==> config.mk <==
export PLATFORM = asap7
export DESIGN_NAME = servo_cmd_ctrl
export DESIGN_NICKNAME = d
export VERILOG_FILES = /design/src/rtl/servo_cmd_ctrl.sv
export SDC_FILE = /design/constraint.sdc
export NUM_CORES = 1
export LEC_CHECK = 0
export BUFFER_PORTS_ARGS = -buffer_cell BUFx2_ASAP7_75t_R
export CORE_UTILIZATION = 36
export CORNER = TC
export DETAILED_ROUTE_END_ITERATION = 8
export HOLD_SLACK_MARGIN = 8.0
export SYNTH_ARGS = -nofsm -noshare
export SYNTH_HDL_FRONTEND = slang
export SYNTH_SLANG_ARGS = --single-unit
export TNS_END_PERCENT = 50
==> constraint.sdc <==
# times in ps, capacitances in fF
create_clock -name clk -period 780 [get_ports clk]
set_input_delay 234 -clock clk [delete_from_list [all_inputs] [get_ports clk]]
set_output_delay 234 -clock clk [all_outputs]
set_load 1 [all_outputs]
==> src/rtl/servo_cmd_ctrl.sv <==
// servo_cmd_ctrl: decodes SPI command words into operations on a bank of PWM
// period registers, services debounced button steps on the selected channel,
// and builds the response word the SPI slave shifts out on the next transfer.
module servo_cmd_ctrl #(
  parameter int NUM_CH       = 4,
  parameter int PERIOD_W     = 11,
  parameter int PERIOD_MAX   = 2000,
  parameter int STEP         = 100,
  parameter int RESET_PERIOD = 150
) (
  input  logic                         clk,
  input  logic                         reset,
  input  logic [31:0]                  rx_word,
  input  logic                         rx_valid,
  input  logic                         btn_up,
  input  logic                         btn_down,
  output logic [NUM_CH*PERIOD_W-1:0]   period,
  output logic [31:0]                  tx_word,
  output logic                         cmd_done,
  output logic                         cmd_error
);

  localparam int CW = (NUM_CH > 1) ? $clog2(NUM_CH) : 1;
  localparam logic signed [17:0] MAX_S  = 18'(PERIOD_MAX);
  localparam logic signed [17:0] STEP_S = 18'(STEP);

  typedef enum logic [1:0] {IDLE, DECODE, EXEC, RESPOND} state_t;
  state_t state;

  logic [31:0]         cmd;
  logic [PERIOD_W-1:0] regs [NUM_CH];
  logic [CW-1:0]       sel_ch;
  logic [7:0]          err_cnt;
  logic [7:0]          overrun_cnt;
  logic                pend_up;
  logic                pend_dn;

  // Decode results registered in DECODE, consumed in EXEC and RESPOND
  logic                err_r;
  logic                clamp_r;
  logic                wr_en_r;
  logic                sel_en_r;
  logic [PERIOD_W-1:0] new_val_r;
  logic [15:0]         rdata_r;

  logic [3:0]          op;
  logic [3:0]          ch;
  logic [7:0]          tag;
  logic [15:0]         data;
  logic [CW-1:0]       ch_idx;

  assign op     = cmd[31:28];
  assign ch     = cmd[27:24];
  assign tag    = cmd[23:16];
  assign data   = cmd[15:0];
  assign ch_idx = cmd[24 +: CW];

  logic                legal;
  logic                dec_clamp;
  logic [PERIOD_W-1:0] dec_val;
  logic [15:0]         dec_rdata;
  logic signed [17:0]  cur_ext;
  logic signed [17:0]  sum;
  logic signed [17:0]  sel_ext;
  logic signed [17:0]  up_ext;
  logic signed [17:0]  dn_ext;
  logic                service;
  logic [PERIOD_W-1:0] btn_val;

  // Command decode, clamped arithmetic and button step value
  always_comb begin
    legal     = (op <= 4'd5) && !((op >= 4'd1) && (op <= 4'd4) && (int'(ch) >= NUM_CH));
    cur_ext   = 18'(regs[ch_idx]);
    sum       = $signed(cur_ext + {{2{data[15]}}, data});
    dec_val   = '0;
    dec_clamp = 1'b0;
    dec_rdata = '0;
    case (op)
      4'd1: begin
        if (32'(data) > PERIOD_MAX) begin
          dec_val   = PERIOD_W'(PERIOD_MAX);
          dec_clamp = 1'b1;
        end else begin
          dec_val = PERIOD_W'(data);
        end
      end
      4'd2: dec_rdata = 16'(regs[ch_idx]);
      4'd4: begin
        if (sum < 0) begin
          dec_val   = '0;
          dec_clamp = 1'b1;
        end else if (sum > MAX_S) begin
          dec_val   = PERIOD_W'(PERIOD_MAX);
          dec_clamp = 1'b1;
        end else begin
          dec_val = PERIOD_W'(sum);
        end
      end
      4'd5: dec_rdata = {overrun_cnt, err_cnt};
      default: ;
    endcase

    service = (state == IDLE) && !rx_valid && (pend_up || pend_dn);
    sel_ext = 18'(regs[sel_ch]);
    up_ext  = sel_ext + STEP_S;
    dn_ext  = sel_ext - STEP_S;
    btn_val = regs[sel_ch];
    if (pend_up && !pend_dn) begin
      btn_val = (up_ext > MAX_S) ? PERIOD_W'(PERIOD_MAX) : PERIOD_W'(up_ext);
    end else if (pend_dn && !pend_up) begin
      btn_val = (dn_ext < 0) ? '0 : PERIOD_W'(dn_ext);
    end
  end

  // Command FSM, period bank, response word and counters
  always_ff @(posedge clk) begin
    if (!reset) begin
      state       <= IDLE;
      cmd         <= '0;
      for (int unsigned i = 0; i < NUM_CH; i++) regs[i[CW-1:0]] <= PERIOD_W'(RESET_PERIOD);
      sel_ch      <= '0;
      tx_word     <= '0;
      cmd_done    <= 1'b0;
      cmd_error   <= 1'b0;
      err_cnt     <= '0;
      overrun_cnt <= '0;
      err_r       <= 1'b0;
      clamp_r     <= 1'b0;
      wr_en_r     <= 1'b0;
      sel_en_r    <= 1'b0;
      new_val_r   <= '0;
      rdata_r     <= '0;
    end else begin
      cmd_done  <= 1'b0;
      cmd_error <= 1'b0;
      if (rx_valid && (state != IDLE) && (overrun_cnt != 8'hFF)) overrun_cnt <= overrun_cnt + 8'd1;
      case (state)
        IDLE: begin
          if (rx_valid) begin
            cmd   <= rx_word;
            state <= DECODE;
          end else if (service) begin
            regs[sel_ch] <= btn_val;
          end
        end
        DECODE: begin
          err_r     <= !legal;
          clamp_r   <= legal && dec_clamp;
          wr_en_r   <= legal && ((op == 4'd1) || (op == 4'd4));
          sel_en_r  <= legal && (op == 4'd3);
          new_val_r <= dec_val;
          rdata_r   <= legal ? dec_rdata : '0;
          state     <= EXEC;
        end
        EXEC: begin
          if (wr_en_r) regs[ch_idx] <= new_val_r;
          if (sel_en_r) sel_ch <= ch_idx;
          state <= RESPOND;
        end
        RESPOND: begin
          tx_word   <= err_r ? {4'b1000, ch, tag, 16'h0000}
                             : {1'b0, clamp_r, 2'b00, ch, tag, rdata_r};
          cmd_done  <= 1'b1;
          cmd_error <= err_r;
          if (err_r && (err_cnt != 8'hFF)) err_cnt <= err_cnt + 8'd1;
          state     <= IDLE;
        end
        default: state <= IDLE;
      endcase
    end
  end

  // Button pending flags: a pulse on an already-set flag is absorbed
  always_ff @(posedge clk) begin
    if (!reset) begin
      pend_up <= 1'b0;
      pend_dn <= 1'b0;
    end else begin
      pend_up <= (pend_up && !service) || (btn_up && !pend_up);
      pend_dn <= (pend_dn && !service) || (btn_down && !pend_dn);
    end
  end

  // Flatten the period bank onto the output bus
  always_comb begin
    period = '0;
    for (int unsigned i = 0; i < NUM_CH; i++) period[i*PERIOD_W +: PERIOD_W] = regs[i[CW-1:0]];
  end

endmodule
==> results.env, run 1 <==
RUN_STATUS='completed'
SYN_AREA_UM2=142
HOLD_BUF_COUNT_CTS=0
SLEW_OF_THE_PIN_WITH_THE_LOWEST_SLEW_MARGIN_PS=231
POWERDENSITY_mW_PER_MM2=4310
ROOT_BUFFER='BUFx4'
FINAL.SETUP.TNS_PS=0
YOSYS.CELL_TYPES.COUNT=43
POST-ROUTE-UTIL=0.400
YS_DOMINANT_REG_CELL='DFFHQNx1'
LAYOUT-DRIVE-GT1-SHARE=0.336
GP_CONGESTION=0.587
DESIGN.FINAL.NETS=1247
CLKTRANSATPATHREGS_PS=18
CTS_TREE='done'
SEQ_POWER_SHARE=0.418
RSZ0062_AT_GRT='no'
BASIC_GATE_SHARE_OF_THE_SYNTHESIZED_AREA_COUNTING_AND_OR_NAND_AND_NOR_CELLS=0.222
P_COMB_FRAC=0.208
GRTUSAGETOTAL=0.0871
LAUNCHING_ELEMENT_TYPE_OF_THE_CRITICAL_PATH='flop'
SYNTH_SEQ_CELLS=165
SYN-MEAN-INSTANCE-AREA_UM2=0.125
INTERNAL_POWER_W=0.000468
COMBINATIONAL_FAMILY_WITH_THE_MOST_AREA_AFTER_SYNTHESIS='compound AO/OA/AOI/OAI gates'
PERIOD_SHARE=0.848
FLOORPLAN_ROW_COUNT=73
POWER.IR.VDD_WORST_V=0.00173
AREA_SHARE_OF_THE_LARGEST_CELL_TYPE_AFTER_SYNTHESIS=0.339
CLOCK-SINKS=165
TOTAL_DIE_AREA_UM2=478
NETLIST.TOP_CELL.BY_AREA='DFFHQNx1'
MOSTFREQUENTLAYOUTCELLS='164 x DFFHQNx1, 144 x INVx1, 113 x BUFx2'
PLACE.DETAILED.HPWL_MM=2.65
VIAS_PER_CELL=7.74
FMAX_GHz=1.51
PORT_BUFFERS=112
SYNTH_ASYNC_SR_FLOP_SHARE=0
H_TREE_LVLS=4
DRV.MAX_CAP_VIOLATION_COUNT=0
NUM_VIAS=10600
MAXSLEWVIOLCOUNT=0
DRT_PRE_ANTENNA_ITERS=6
INITIAL_CORE_UTILIZATION=0.363
CLK-INSERTION-DELAY-LATE_PS=87
N_ANTENNA_CELL=0
INITIALDRTVIOLATIONCOUNT=259
WORSTPATHARRIVAL_PS=731
FINAL.MIN_CLOCK_PERIOD_PS=662
POST_CTS.RESIZED_INSTANCES=0
COREAREA_UM2=391
GRT_MAX_DEGREE=105
NUMBER_OF_BUFFERS_CREATED_BY_CTS=17
PATH_CLASS='flop to flop'
DIE_H_UM=21.9
TIMING.CLOCK.SKEW_PS=6.88
IO_PINS=115
WORST_SETUP_PATH_END_KIND='flop'
POWER_LEAKAGE_nW=145
POWER.CLOCK.FRACTION=0.374
POWER.NET_SWITCHING_W=0.000206
WIRE_LENGTH_OF_THE_FIRST_GLOBAL_ROUTING_PASS_MM=5.27
AREA.GROWTH.SYNTH_TO_FINAL_PCT=10.2
CRIT_FANOUT=21
POST-CTS-SETUP-BUFFERS=0
SYNTH_XOR_XNOR_AREA_SHARE=0.0226
POST-ROUTE-DRC-COUNT=0
DETAIL_ROUTE.WL_PER_CELL_UM=2.56
SYNTHCELLS=1137
VIAS_IN_THE_FIRST_GLOBAL_ROUTE=9529
ROUTE.FINAL.WIRE_LENGTH_MM=3.50
SYNTH-COMPOUND-AREA-SHARE=0.325
YOSYS-TOP-CELLS-AREA='DFFHQNx1 34%, AO21x1 6.3%, OA211x2 6.0%, NAND2x1 5.5%, INVx1 4.4%'
SYNTH-SEQ-AREA-SHARE=0.339
DIE_W_UM=21.9
CLOCKBUFFERDEPTH=2
FINAL-HOLD-VIOLATION-COUNT=0
SYNTH_ADDER_AREA_SHARE=0.00883
WORST-ENDPOINT-REQUIRED_PS=849
SLEW_HEADROOM=0.279
HOLD_PATH.CLASS='flop to flop'
POSTROUTEANTENNANETS=0
MOST_COMMON_CELL_AFTER_LAYOUT_FILL_AND_TAPS_ASIDE='DFFHQNx1'
GLOBAL_ROUTE.OVERFLOW_TOTAL=0
SYNTH.YOSYS.WARNINGS=1
SETUP_VIOLATIONS=0
SWITCHING_SHARE=0.305
worst max-delay path, cell delays in order, from the launching register on:
cell and delay (ps):
DFFHQNx1 51, BUFx3 40, INVx1 57, OA211x2 70, OAI21x1 22, INVx1 16, FAx1 37, INVx1 30
NAND2x1 23, OAI22x1 15, OA33x2 45, AO31x2 25, AND2x2 19, AO221x1 28, OR5x1 61, OR4x1 56
OA21x2 32, AOI211x1 14
per-stage QoR:
step,cells,setup WS [ps],power [W],area (um2),hold WS [ps]
2_1_floorplan,1138,199,0.000410,142,51.0
6_report,1368,118,0.000674,156,48.5
3_5_place_dp,1336,128,0.000430,150,52.3
3_3_place_gp,1336,133,0.000430,150,52.4
5_1_grt,1368,93.6,0.000690,156,50.1
4_1_cts,1368,121,0.000676,156,49.1
per-layer routing:
| layer | routed length (um) | vias up | GRT usage |
|---|---|---|---|
| M4 | 244 | 82 | 0.0232 |
| M2 | 1480 | 5861 | 0.206 |
| M1 | - | 4137 | - |
| M3 | 1710 | 505 | 0.177 |
| M5 | 69 | 0 | 0.0166 |
| M6 | 0 | 0 | 0 |
| M7 | 0 | - | 0 |
cell usage after synthesis, types with 2 or more instances:
cell type  number
BUFx2          61
AOI21x1        22
AO221x1        10
AND2x2         63
OA31x2          2
AOI221x1        6
INVx1         144
AO211x2        14
MAJx2           8
OAI21x1        21
OA211x2        73
XOR2x2          9
AND3x1         52
AO31x2          3
BUFx3           3
AOI22x1         4
XNOR2x2        11
NAND2x1        90
OR4x1          13
OR3x1          44
OA21x2         54
NAND3x1         6
AO32x1          8
AO22x1         15
DFFHQNx1      165
NOR2x1         37
OR2x2          16
BUFx6f          2
AND4x1         10
OR5x1           8
NOR3x1          3
OAI22x1        41
AO21x1        102
AOI211x1        7
AND5x1          2
flip-flops by register name, summed over array words and instances (netlist names), 2 cells and up, named ones only:
register	count
sel_ch	2
regs	44
cmd	32
err_cnt	8
rdata_r	16
state	2
overrun_cnt	8
tx_word	30
new_val_r	11
path summary, 6_finish.rpt:
check,from,to,slack [ps],depth (start not counted)
setup / recovery,flop,new_val_r[5]$_SDFFE_PN0P_,118,17
hold / removal,rdata_r[11]$_SDFFE_PN0P_,tx_word[11]$_SDFFE_PN0P_,48,1
setup reg to reg,flop,new_val_r[5]$_SDFFE_PN0P_,118,17
hold reg to reg,rdata_r[11]$_SDFFE_PN0P_,tx_word[11]$_SDFFE_PN0P_,48,1
layout make-up:
type / count / area, um2
clock buffer: 23 / 4.93
clock inverter: 9 / 1.66
fill: 1896 / 234
inverter: 145 / 6.36
multi-input combinational: 759 / 82.2
sequential: 165 / 48.1
tap: 146 / 4.26
tie: 2 / 0.0875
timing repair buffer: 119 / 8.84
logic make-up after synthesis:
group / count (synthesis)
other cells: 1
fa+ha+maj: 9
flops: 165
xor+xnor: 20
compound gates: 385
simple gates: 345
buf+inv: 212
power by group through the flow:
| stage | Clock, W | Sequential [W] | Combinational [W] |
|---|---|---|---|
| detailed placement | 0 | 0.000290 | 0.000140 |
| CTS | 0.000254 | 0.000282 | 0.000140 |
| global route | 0.000262 | 0.000282 | 0.000147 |
| global placement | 0 | 0.000290 | 0.000139 |
| floorplan | 0 | 0.000285 | 0.000124 |
| finish | 0.000252 | 0.000282 | 0.000140 |
Power figures use the tool's default switching activity.
==> run 2, diff against run 1 <==
--- a/config.mk
+++ b/config.mk
@@ -5,6 +5,7 @@
 export SDC_FILE = /design/constraint.sdc
 export NUM_CORES = 1
 export LEC_CHECK = 0
+export ABC_AREA = 1
 export BUFFER_PORTS_ARGS = -buffer_cell BUFx2_ASAP7_75t_R
 export CORE_UTILIZATION = 36
 export CORNER = TC
==> constraint.sdc (replaced) <==
# times in ps, capacitances in fF
create_clock -name clk -period 584 [get_ports clk]
set_input_delay 175.2 -clock clk [delete_from_list [all_inputs] [get_ports clk]]
set_output_delay 175.2 -clock clk [all_outputs]
set_load 1 [all_outputs]
==> results.env, run 2 <==
POWER.IR.VDD_WORST_V=0.00240  # +39%
M4WIRELENGTH_UM=316  # +30%
POST-ROUTE-DRC-COUNT=0  # unchanged
AREA.GROWTH.SYNTH_TO_FINAL_PCT=9.71
HOLD_BUF_COUNT_CTS=0  # unchanged
POWERDENSITY_mW_PER_MM2=5220  # +21%
WORST_SETUP_PATH_END_KIND='flop'
GLOBALROUTEM4UTIL=0.0305  # +0.00729
M2_TRACK_USAGE_GR=0.202  # -0.00341
POST-ROUTE-UTIL=0.398  # -0.00269
VIAS_PER_CELL=7.11  # -8.2%
NUMBER_OF_BUFFERS_CREATED_BY_CTS=17  # unchanged
CLOCKBUFFERDEPTH=2  # unchanged
INITIALDRTVIOLATIONCOUNT=213  # -18%
NUM_VIAS=11000  # +4.3%
CLK-INSERTION-DELAY-LATE_PS=91  # +4 ps
SYNTH_SEQ_CELLS=165  # unchanged
TOTALPOWERFINAL_W=0.000877  # +30%
TIMING.CLOCK.SKEW_PS=8.64  # +1.76 ps
DETAIL_ROUTE.WL_PER_CELL_UM=2.46  # -4.0%
CRIT_FANOUT=37  # +76%
WORST-ENDPOINT-REQUIRED_PS=657  # -192 ps
AREA_SHARE_OF_THE_LARGEST_CELL_TYPE_AFTER_SYNTHESIS=0.314  # -0.0247
IO_PINS=115  # unchanged
PATH_CLASS='flop to flop'
RR_WORST_DEPTH=17  # unchanged
VIAS_IN_THE_FIRST_GLOBAL_ROUTE=10100  # +5.7%
FINAL-HOLD-VIOLATION-COUNT=0  # unchanged
FILL_CELLS=2159  # +14%
FINAL.SETUP.TNS_PS=0  # unchanged
PERIOD_SHARE=0.884  # +0.0356
N_ANTENNA_CELL=0  # unchanged
REGTOREGSETUPSLACK_PS=68  # -51 ps
POST_CTS.RESIZED_INSTANCES=0  # unchanged
PORT_BUFFERS=112  # unchanged
SYNTH_ASYNC_SR_FLOP_SHARE=0  # unchanged
PLACED_CELLS_INCL_TAPS=1522  # +14%
TIMING.CRITICAL_PATH.SLOWEST_STAGE_CELL='DFFHQNx2'
ROUTE.FINAL.WIRE_LENGTH_MM=3.82  # +9.1%
SYNTH-SEQ-AREA-SHARE=0.314  # -0.0247
MOST_COMMON_CELL_AFTER_LAYOUT_FILL_AND_TAPS_ASIDE='INVx1'
CRIT_TOP_CELL='AOI21x1'
DIE_W_UM=22.6  # +3.5%
ROOT_BUFFER='BUFx4'
SEQ_AREA_UM2=48.1  # unchanged
SYNTH.YOSYS.WARNINGS=1  # unchanged
PLACE.DETAILED.HPWL_MM=2.98  # +12%
POST_LAYOUT_NONFILLER_INSTANCES=1554  # +14%
CLKTRANSATPATHREGS_PS=18  # about the same
SYN-MEAN-INSTANCE-AREA_UM2=0.117  # -6.0%
MAXSLEWVIOLCOUNT=0  # unchanged
SYNTHCELLS=1304  # +15%
POWER_LEAKAGE_nW=154  # +6.4%
WORSTPATHCELLLIST='BUFx6f > NOR2x1 > INVx1 > AOI21x1 > OAI21x1 > NAND2x1 > NOR2x2 > NAND2x2 > INVx1 > AOI21x1 > NAND2x2 > XOR2x1 > NOR2x1 > NAND3x2 > NOR2x2 > NAND3x1 > AOI21x1'
CRIT_END='new_val_r[5]$_SDFFE_PN0P_'
HOLD_PATH.CLASS='flop to flop'
CTS_TREE='done'
LAUNCHING_ELEMENT_TYPE_OF_THE_CRITICAL_PATH='flop'
LARGESTREGISTERS='regs (44), cmd (32), tx_word (30)'
MOST_FREQUENT_CELLS_AFTER_SYNTHESIS='224 x INVx1, 165 x DFFHQNx1, 139 x NOR2x1'
CLOCK-SINKS=165  # unchanged
INITIAL_CORE_UTILIZATION=0.363  # -0.000783
WORST_PATH_DOMINANT_CELL_FAMILY='simple AND/OR/NAND/NOR gates'
NETLIST.TOP_CELL.BY_AREA='DFFHQNx1'
SYN_AREA_UM2=153  # +7.8%
LARGEST_REGISTER_FFS=44  # unchanged
M2_LENGTH_MM=1.50  # +1.6%
RUN_STATUS='completed'
GLOBAL_ROUTE.OVERFLOW_TOTAL=0  # unchanged
YOSYS.CELL_TYPES.COUNT=42  # -2.3%
FLOORPLAN_ROW_COUNT=76  # +4.1%
TOTAL_DIE_AREA_UM2=512  # +7.1%
SYNTH_MOST_COMMON_CELL='INVx1'
WHS_PS=59.3  # +10.8 ps
GR-MAX-USAGE-LAYER='M2'
FINAL.MIN_CLOCK_PERIOD_PS=516  # -145 ps
WIRE_LENGTH_OF_THE_FIRST_GLOBAL_ROUTING_PASS_MM=5.70  # +8.1%
YOSYS-TOP-CELLS-AREA='DFFHQNx1 31%, NOR2x1 7.9%, AOI21x1 7.6%, NAND2x1 6.7%, OAI21x1 6.6%'
CRIT-REG2REG-CAPTURE='new_val_r[5]$_SDFFE_PN0P_'
GRT.M3_USAGE=0.186  # +0.00943
POST-CTS-SETUP-BUFFERS=0  # unchanged
CP.BUFFERS_INVERTERS=3  # -1
POSTROUTEANTENNANETS=0  # unchanged
LAYOUT-DRIVE-GT1-SHARE=0.252  # -0.0846
SLEW_OF_THE_PIN_WITH_THE_LOWEST_SLEW_MARGIN_PS=250  # +19.7 ps
DESIGN.FINAL.NETS=1427  # +14%
DRT_PRE_ANTENNA_ITERS=4  # -2
GP_CONGESTION=0.585  # -0.31%
M3ROUTEDLENGTH_MM=1.91  # +12%
H_TREE_LVLS=4  # unchanged
FMAX_GHz=1.94  # +28%
DIE_H_UM=22.6  # +3.5%
RSZ0062_AT_GRT='no'
MULTI_INPUT_COMB_AREA_UM2=88.5  # +7.7%
GRTUSAGETOTAL=0.0903  # +0.00323
MOSTFREQUENTLAYOUTCELLS='224 x INVx1, 164 x DFFHQNx1, 139 x NOR2x1'
REGMOSTFLOPS='regs'
GRT_MAX_DEGREE=72  # -31%
YS_DOMINANT_REG_CELL='DFFHQNx1'
SLEW_HEADROOM=0.217  # -0.0616
COREAREA_UM2=422  # +8.1%
SETUP_VIOLATIONS=0  # unchanged
CRITPATHMAXSTAGEDELAY_PS=86  # +16 ps
DRV.MAX_CAP_VIOLATION_COUNT=0  # unchanged
WORSTPATHARRIVAL_PS=589  # -142 ps
WORST-PATH-STAGES=17  # unchanged
run 2: per-layer routing:
metal,vias up,share of wire
M4,92,0.083
M2,6039,0.39
M7,-,0
M3,497,0.50
M5,3,0.023
M1,4411,-
M6,0,0.00026
run 2: stage by stage:
| step | area (um2) | worst slack, ps |
|---|---|---|
| after floorplan | 153 | 76.8 |
| after global placement | 161 | 79.0 |
| after detailed placement | 161 | 75.4 |
| after CTS | 168 | 74.4 |
| after global routing | 168 | 48.9 |
| final | 168 | 67.9 |
run 2: final cells by class:
class | count | share of cell area
clock buffer | 21 | 0.0255
clock inverter | 11 | 0.0146
inverter | 235 | 0.0629
multi-input combinational | 842 | 0.527
sequential | 165 | 0.287
tap | 152 | 0.0264
tie | 2 | 0.000521
timing repair buffer | 126 | 0.0566
run 2: power by group:
| group | total, W | internal, W | switching (W) |
|---|---|---|---|
| Clock | 0.000316 | 0.000166 | 0.000150 |
| Combinational | 0.000187 | 0.0000678 | 0.000119 |
| Sequential | 0.000374 | 0.000356 | 0.0000178 |
| Total | 0.000877 | 0.000590 | 0.000287 |
run 2: cell families after synthesis:
kind of cell,synth area share
adder cells (fa/ha/maj),0.00133
XOR/XNOR,0.0221
buffers and inverters,0.107
other,0.000286
flip-flops,0.314
AND/OR/NAND/NOR,0.268
AO/OA/AOI/OAI,0.286
run 2: how the worst min path moves through the flow:
stage                        startpoint  cells past startpoint  slack [ps]                  endpoint
2_1_floorplan      cmd[16]$_SDFFE_PN0P_                      2          62  tx_word[16]$_SDFFE_PN0P_
3_3_place_gp   tx_word[13]$_SDFFE_PN0P_                      2          63  tx_word[13]$_SDFFE_PN0P_
3_5_place_dp   tx_word[13]$_SDFFE_PN0P_                      2          63  tx_word[13]$_SDFFE_PN0P_
4_1_cts            cmd[23]$_SDFFE_PN0P_                      2          60  tx_word[23]$_SDFFE_PN0P_
5_1_grt            cmd[23]$_SDFFE_PN0P_                      2          62  tx_word[23]$_SDFFE_PN0P_
6_report           cmd[23]$_SDFFE_PN0P_                      2          59  tx_word[23]$_SDFFE_PN0P_
run 2: tightest hold or removal path, cell delays in order (launching register included):
cell and delay [ps]:
DFFHQNx1 49, INVx1 9, AO22x1 20
==> run 3, diff against run 2 <==
--- a/config.mk
+++ b/config.mk
@@ -11,6 +11,7 @@
 export CORNER = TC
 export DETAILED_ROUTE_END_ITERATION = 8
 export HOLD_SLACK_MARGIN = 8.0
+export REMOVE_ABC_BUFFERS = 1
 export SYNTH_ARGS = -nofsm -noshare
 export SYNTH_HDL_FRONTEND = slang
 export SYNTH_SLANG_ARGS = --single-unit
==> results.env, run 3 (synthesis gave the netlist of run 2 again) <==
DRT_PRE_ANTENNA_ITERS=4  # unchanged
POST-ROUTE-DRC-COUNT=0  # unchanged
REGTOREGSETUPSLACK_PS=66  # -2 ps
CLK-INSERTION-DELAY-LATE_PS=90  # -2 ps
DIE_W_UM=22.6  # unchanged
DETAILED_PLACE.AREA_UM2=162  # +0.36%
GLOBAL_ROUTE.OVERFLOW_TOTAL=0  # unchanged
H_TREE_LVLS=4  # unchanged
FINAL.MIN_CLOCK_PERIOD_PS=518  # +2.17 ps
FLOORPLAN_ROW_COUNT=76  # unchanged
DESIGN.FINAL.NETS=1433  # +0.42%
POSTROUTEANTENNANETS=0  # unchanged
CLOCKBUFFERDEPTH=2  # unchanged
SEQ_AREA_UM2=48.1  # unchanged
RSZ0062_AT_GRT='no'
VIAS_PER_CELL=7.35  # +3.5%
TIMING.CRITICAL_PATH.SLOWEST_STAGE_CELL='DFFHQNx2'
POWER_LEAKAGE_nW=155  # +0.62%
COREAREA_UM2=422  # unchanged
PORT_BUFFERS=112  # unchanged
CP.BUFFERS_INVERTERS=2  # -1
CRIT-REG2REG-CAPTURE='new_val_r[5]$_SDFFE_PN0P_'
ROUTE.FINAL.WIRE_LENGTH_MM=3.89  # +2.0%
GRTUSAGETOTAL=0.0924  # +0.00213
MOSTFREQUENTLAYOUTCELLS='224 x INVx1, 164 x DFFHQNx1, 139 x NOR2x1'
DIE_H_UM=22.6  # unchanged
WORST_PATH_DOMINANT_CELL_FAMILY='simple AND/OR/NAND/NOR gates'
CLKTRANSATPATHREGS_PS=18  # about the same
PATH_CLASS='flop to flop'
SETUP_VIOLATIONS=0  # unchanged
MULTI_INPUT_COMB_AREA_UM2=88.5  # unchanged
GP_CONGESTION=0.581  # -0.65%
INITIALDRTVIOLATIONCOUNT=253  # +19%
REGMOSTFLOPS='regs'
WORST_SETUP_PATH_END_KIND='flop'
WORST-ENDPOINT-REQUIRED_PS=660  # +3 ps
CRIT_FANOUT=9  # -76%
FINAL.SETUP.TNS_PS=0  # unchanged
HOLD_PATH.CLASS='flop to flop'
POST-CTS-SETUP-BUFFERS=0  # unchanged
FMAX_GHz=1.93  # -0.42%
LARGESTREGISTERS='regs (44), cmd (32), tx_word (30)'
WORSTPATHARRIVAL_PS=594  # +5 ps
CRITPATHMAXSTAGEDELAY_PS=89  # +3 ps
MAXSLEWVIOLCOUNT=0  # unchanged
DRV.MAX_CAP_VIOLATION_COUNT=0  # unchanged
PERIOD_SHARE=0.887  # +0.00371
POST_CTS.RESIZED_INSTANCES=0  # unchanged
IO_PINS=115  # unchanged
TOTAL_DIE_AREA_UM2=512  # unchanged
LAUNCHING_ELEMENT_TYPE_OF_THE_CRITICAL_PATH='flop'
LAYOUT-DRIVE-GT1-SHARE=0.255  # +0.00319
WHS_PATH_CELLS=2  # unchanged
NUMBER_OF_BUFFERS_CREATED_BY_CTS=17  # unchanged
FINAL-HOLD-VIOLATION-COUNT=0  # unchanged
POST-ROUTE-UTIL=0.399  # +0.00114
CLOCK-SINKS=165  # unchanged
LARGEST_REGISTER_FFS=44  # unchanged
HOLD_START='cmd[17]$_SDFFE_PN0P_'
VIAS_IN_THE_FIRST_GLOBAL_ROUTE=10400  # +3.2%
TIMING.CLOCK.SKEW_PS=6.41  # -2.23 ps
WORST-PATH-STAGES=16  # -1
MOST_COMMON_CELL_AFTER_LAYOUT_FILL_AND_TAPS_ASIDE='INVx1'
WORSTPATHCELLLIST='BUFx3 > NAND2x1 > NAND3x1 > AND2x2 > FAx1 > INVx1 > NAND3x1 > AOI21x1 > AOI21x1 > XOR2x2 > NAND2x1 > NOR3x1 > AND2x2 > NOR2x2 > NAND3x1 > AOI21x1'
HOLD_BUF_COUNT_CTS=0  # unchanged
PLACED_CELLS_INCL_TAPS=1528  # +0.39%
RUN_STATUS='completed'
PLACE.DETAILED.HPWL_MM=2.98  # +0.28%
DETAIL_ROUTE.WL_PER_CELL_UM=2.50  # +1.6%
CTS_TREE='done'
GRT_MAX_DEGREE=71  # -1.4%
AREA.GROWTH.SYNTH_TO_FINAL_PCT=10.0
POST_LAYOUT_NONFILLER_INSTANCES=1560  # +0.39%
FINAL_AREA_UM2=168  # +0.29%
SLEW_OF_THE_PIN_WITH_THE_LOWEST_SLEW_MARGIN_PS=202  # -48.7 ps
N_ANTENNA_CELL=0  # unchanged
MIN_TO='tx_word[17]$_SDFFE_PN0P_'
SLEW_HEADROOM=0.369  # +0.152
WHS_PS=58.5  # -0.854 ps
RR_WORST_DEPTH=16  # -1
POWERDENSITY_mW_PER_MM2=5230  # +0.12%
POWER.IR.VDD_WORST_V=0.00281  # +17%
FILL_CELLS=2160  # +0.046%
WIRE_LENGTH_OF_THE_FIRST_GLOBAL_ROUTING_PASS_MM=5.80  # +1.8%
INITIAL_CORE_UTILIZATION=0.363  # unchanged
NUM_VIAS=11500  # +3.9%
ROOT_BUFFER='BUFx4'
## run 3: cell count changes in the layout (fill, tap and decap cells not counted), sizes merged
cell	delta
INV	+3
BUF	+4
CKINVDC	-1
## run 3: layout make-up
class / count / area share
well taps: 152 / 0.0263
flip-flops and latches: 165 / 0.286
tie cells: 2 / 0.000519
multi-input cells: 842 / 0.525
repair buffers: 132 / 0.0599
clock inverters: 13 / 0.0156
clock buffers: 19 / 0.0238
inverters: 235 / 0.0627
## run 3: worst min-delay path, cell delays in order, from the launching register on
cell	delay (ps)
DFFHQNx1	49
INVx1	9
AO22x1	19
## run 3: stage by stage
stage	total power (W)	setup WS, ps
floorplan	0.000535	-120
global placement	0.000575	59.5
detailed placement	0.000575	52.9
CTS	0.000885	67.8
global route	0.000905	44.3
finish	0.000880	65.7
## run 3: metal layers
| layer | wire length, um | GRT usage | vias up |
|---|---|---|---|
| M7 | 0 | 0 | - |
| M6 | 0 | 0 | 0 |
| M5 | 95 | 0.0215 | 0 |
| M4 | 348 | 0.0286 | 85 |
| M3 | 1860 | 0.182 | 586 |
| M2 | 1590 | 0.218 | 6378 |
| M1 | - | - | 4424 |
## run 3: worst max path at each step
stage	from	to	slack (ps)
after detailed placement	reset	regs[3][3]$_DFFE_PP_	53
after global routing	flop	new_val_r[5]$_SDFFE_PN0P_	44
after global placement	reset	regs[3][3]$_DFFE_PP_	60
after CTS	flop	new_val_r[5]$_SDFFE_PN0P_	68
final	flop	new_val_r[5]$_SDFFE_PN0P_	66
after floorplan	flop	new_val_r[0]$_SDFFE_PN0P_	-120
## run 3: power by group
part,switching [W],leakage [nW],internal [W],total (W)
Clock,0.000156,8.08,0.000161,0.000317
Sequential,0.0000172,36.5,0.000356,0.000373
Combinational,0.000121,110,0.0000690,0.000190
Total,0.000295,155,0.000586,0.000880
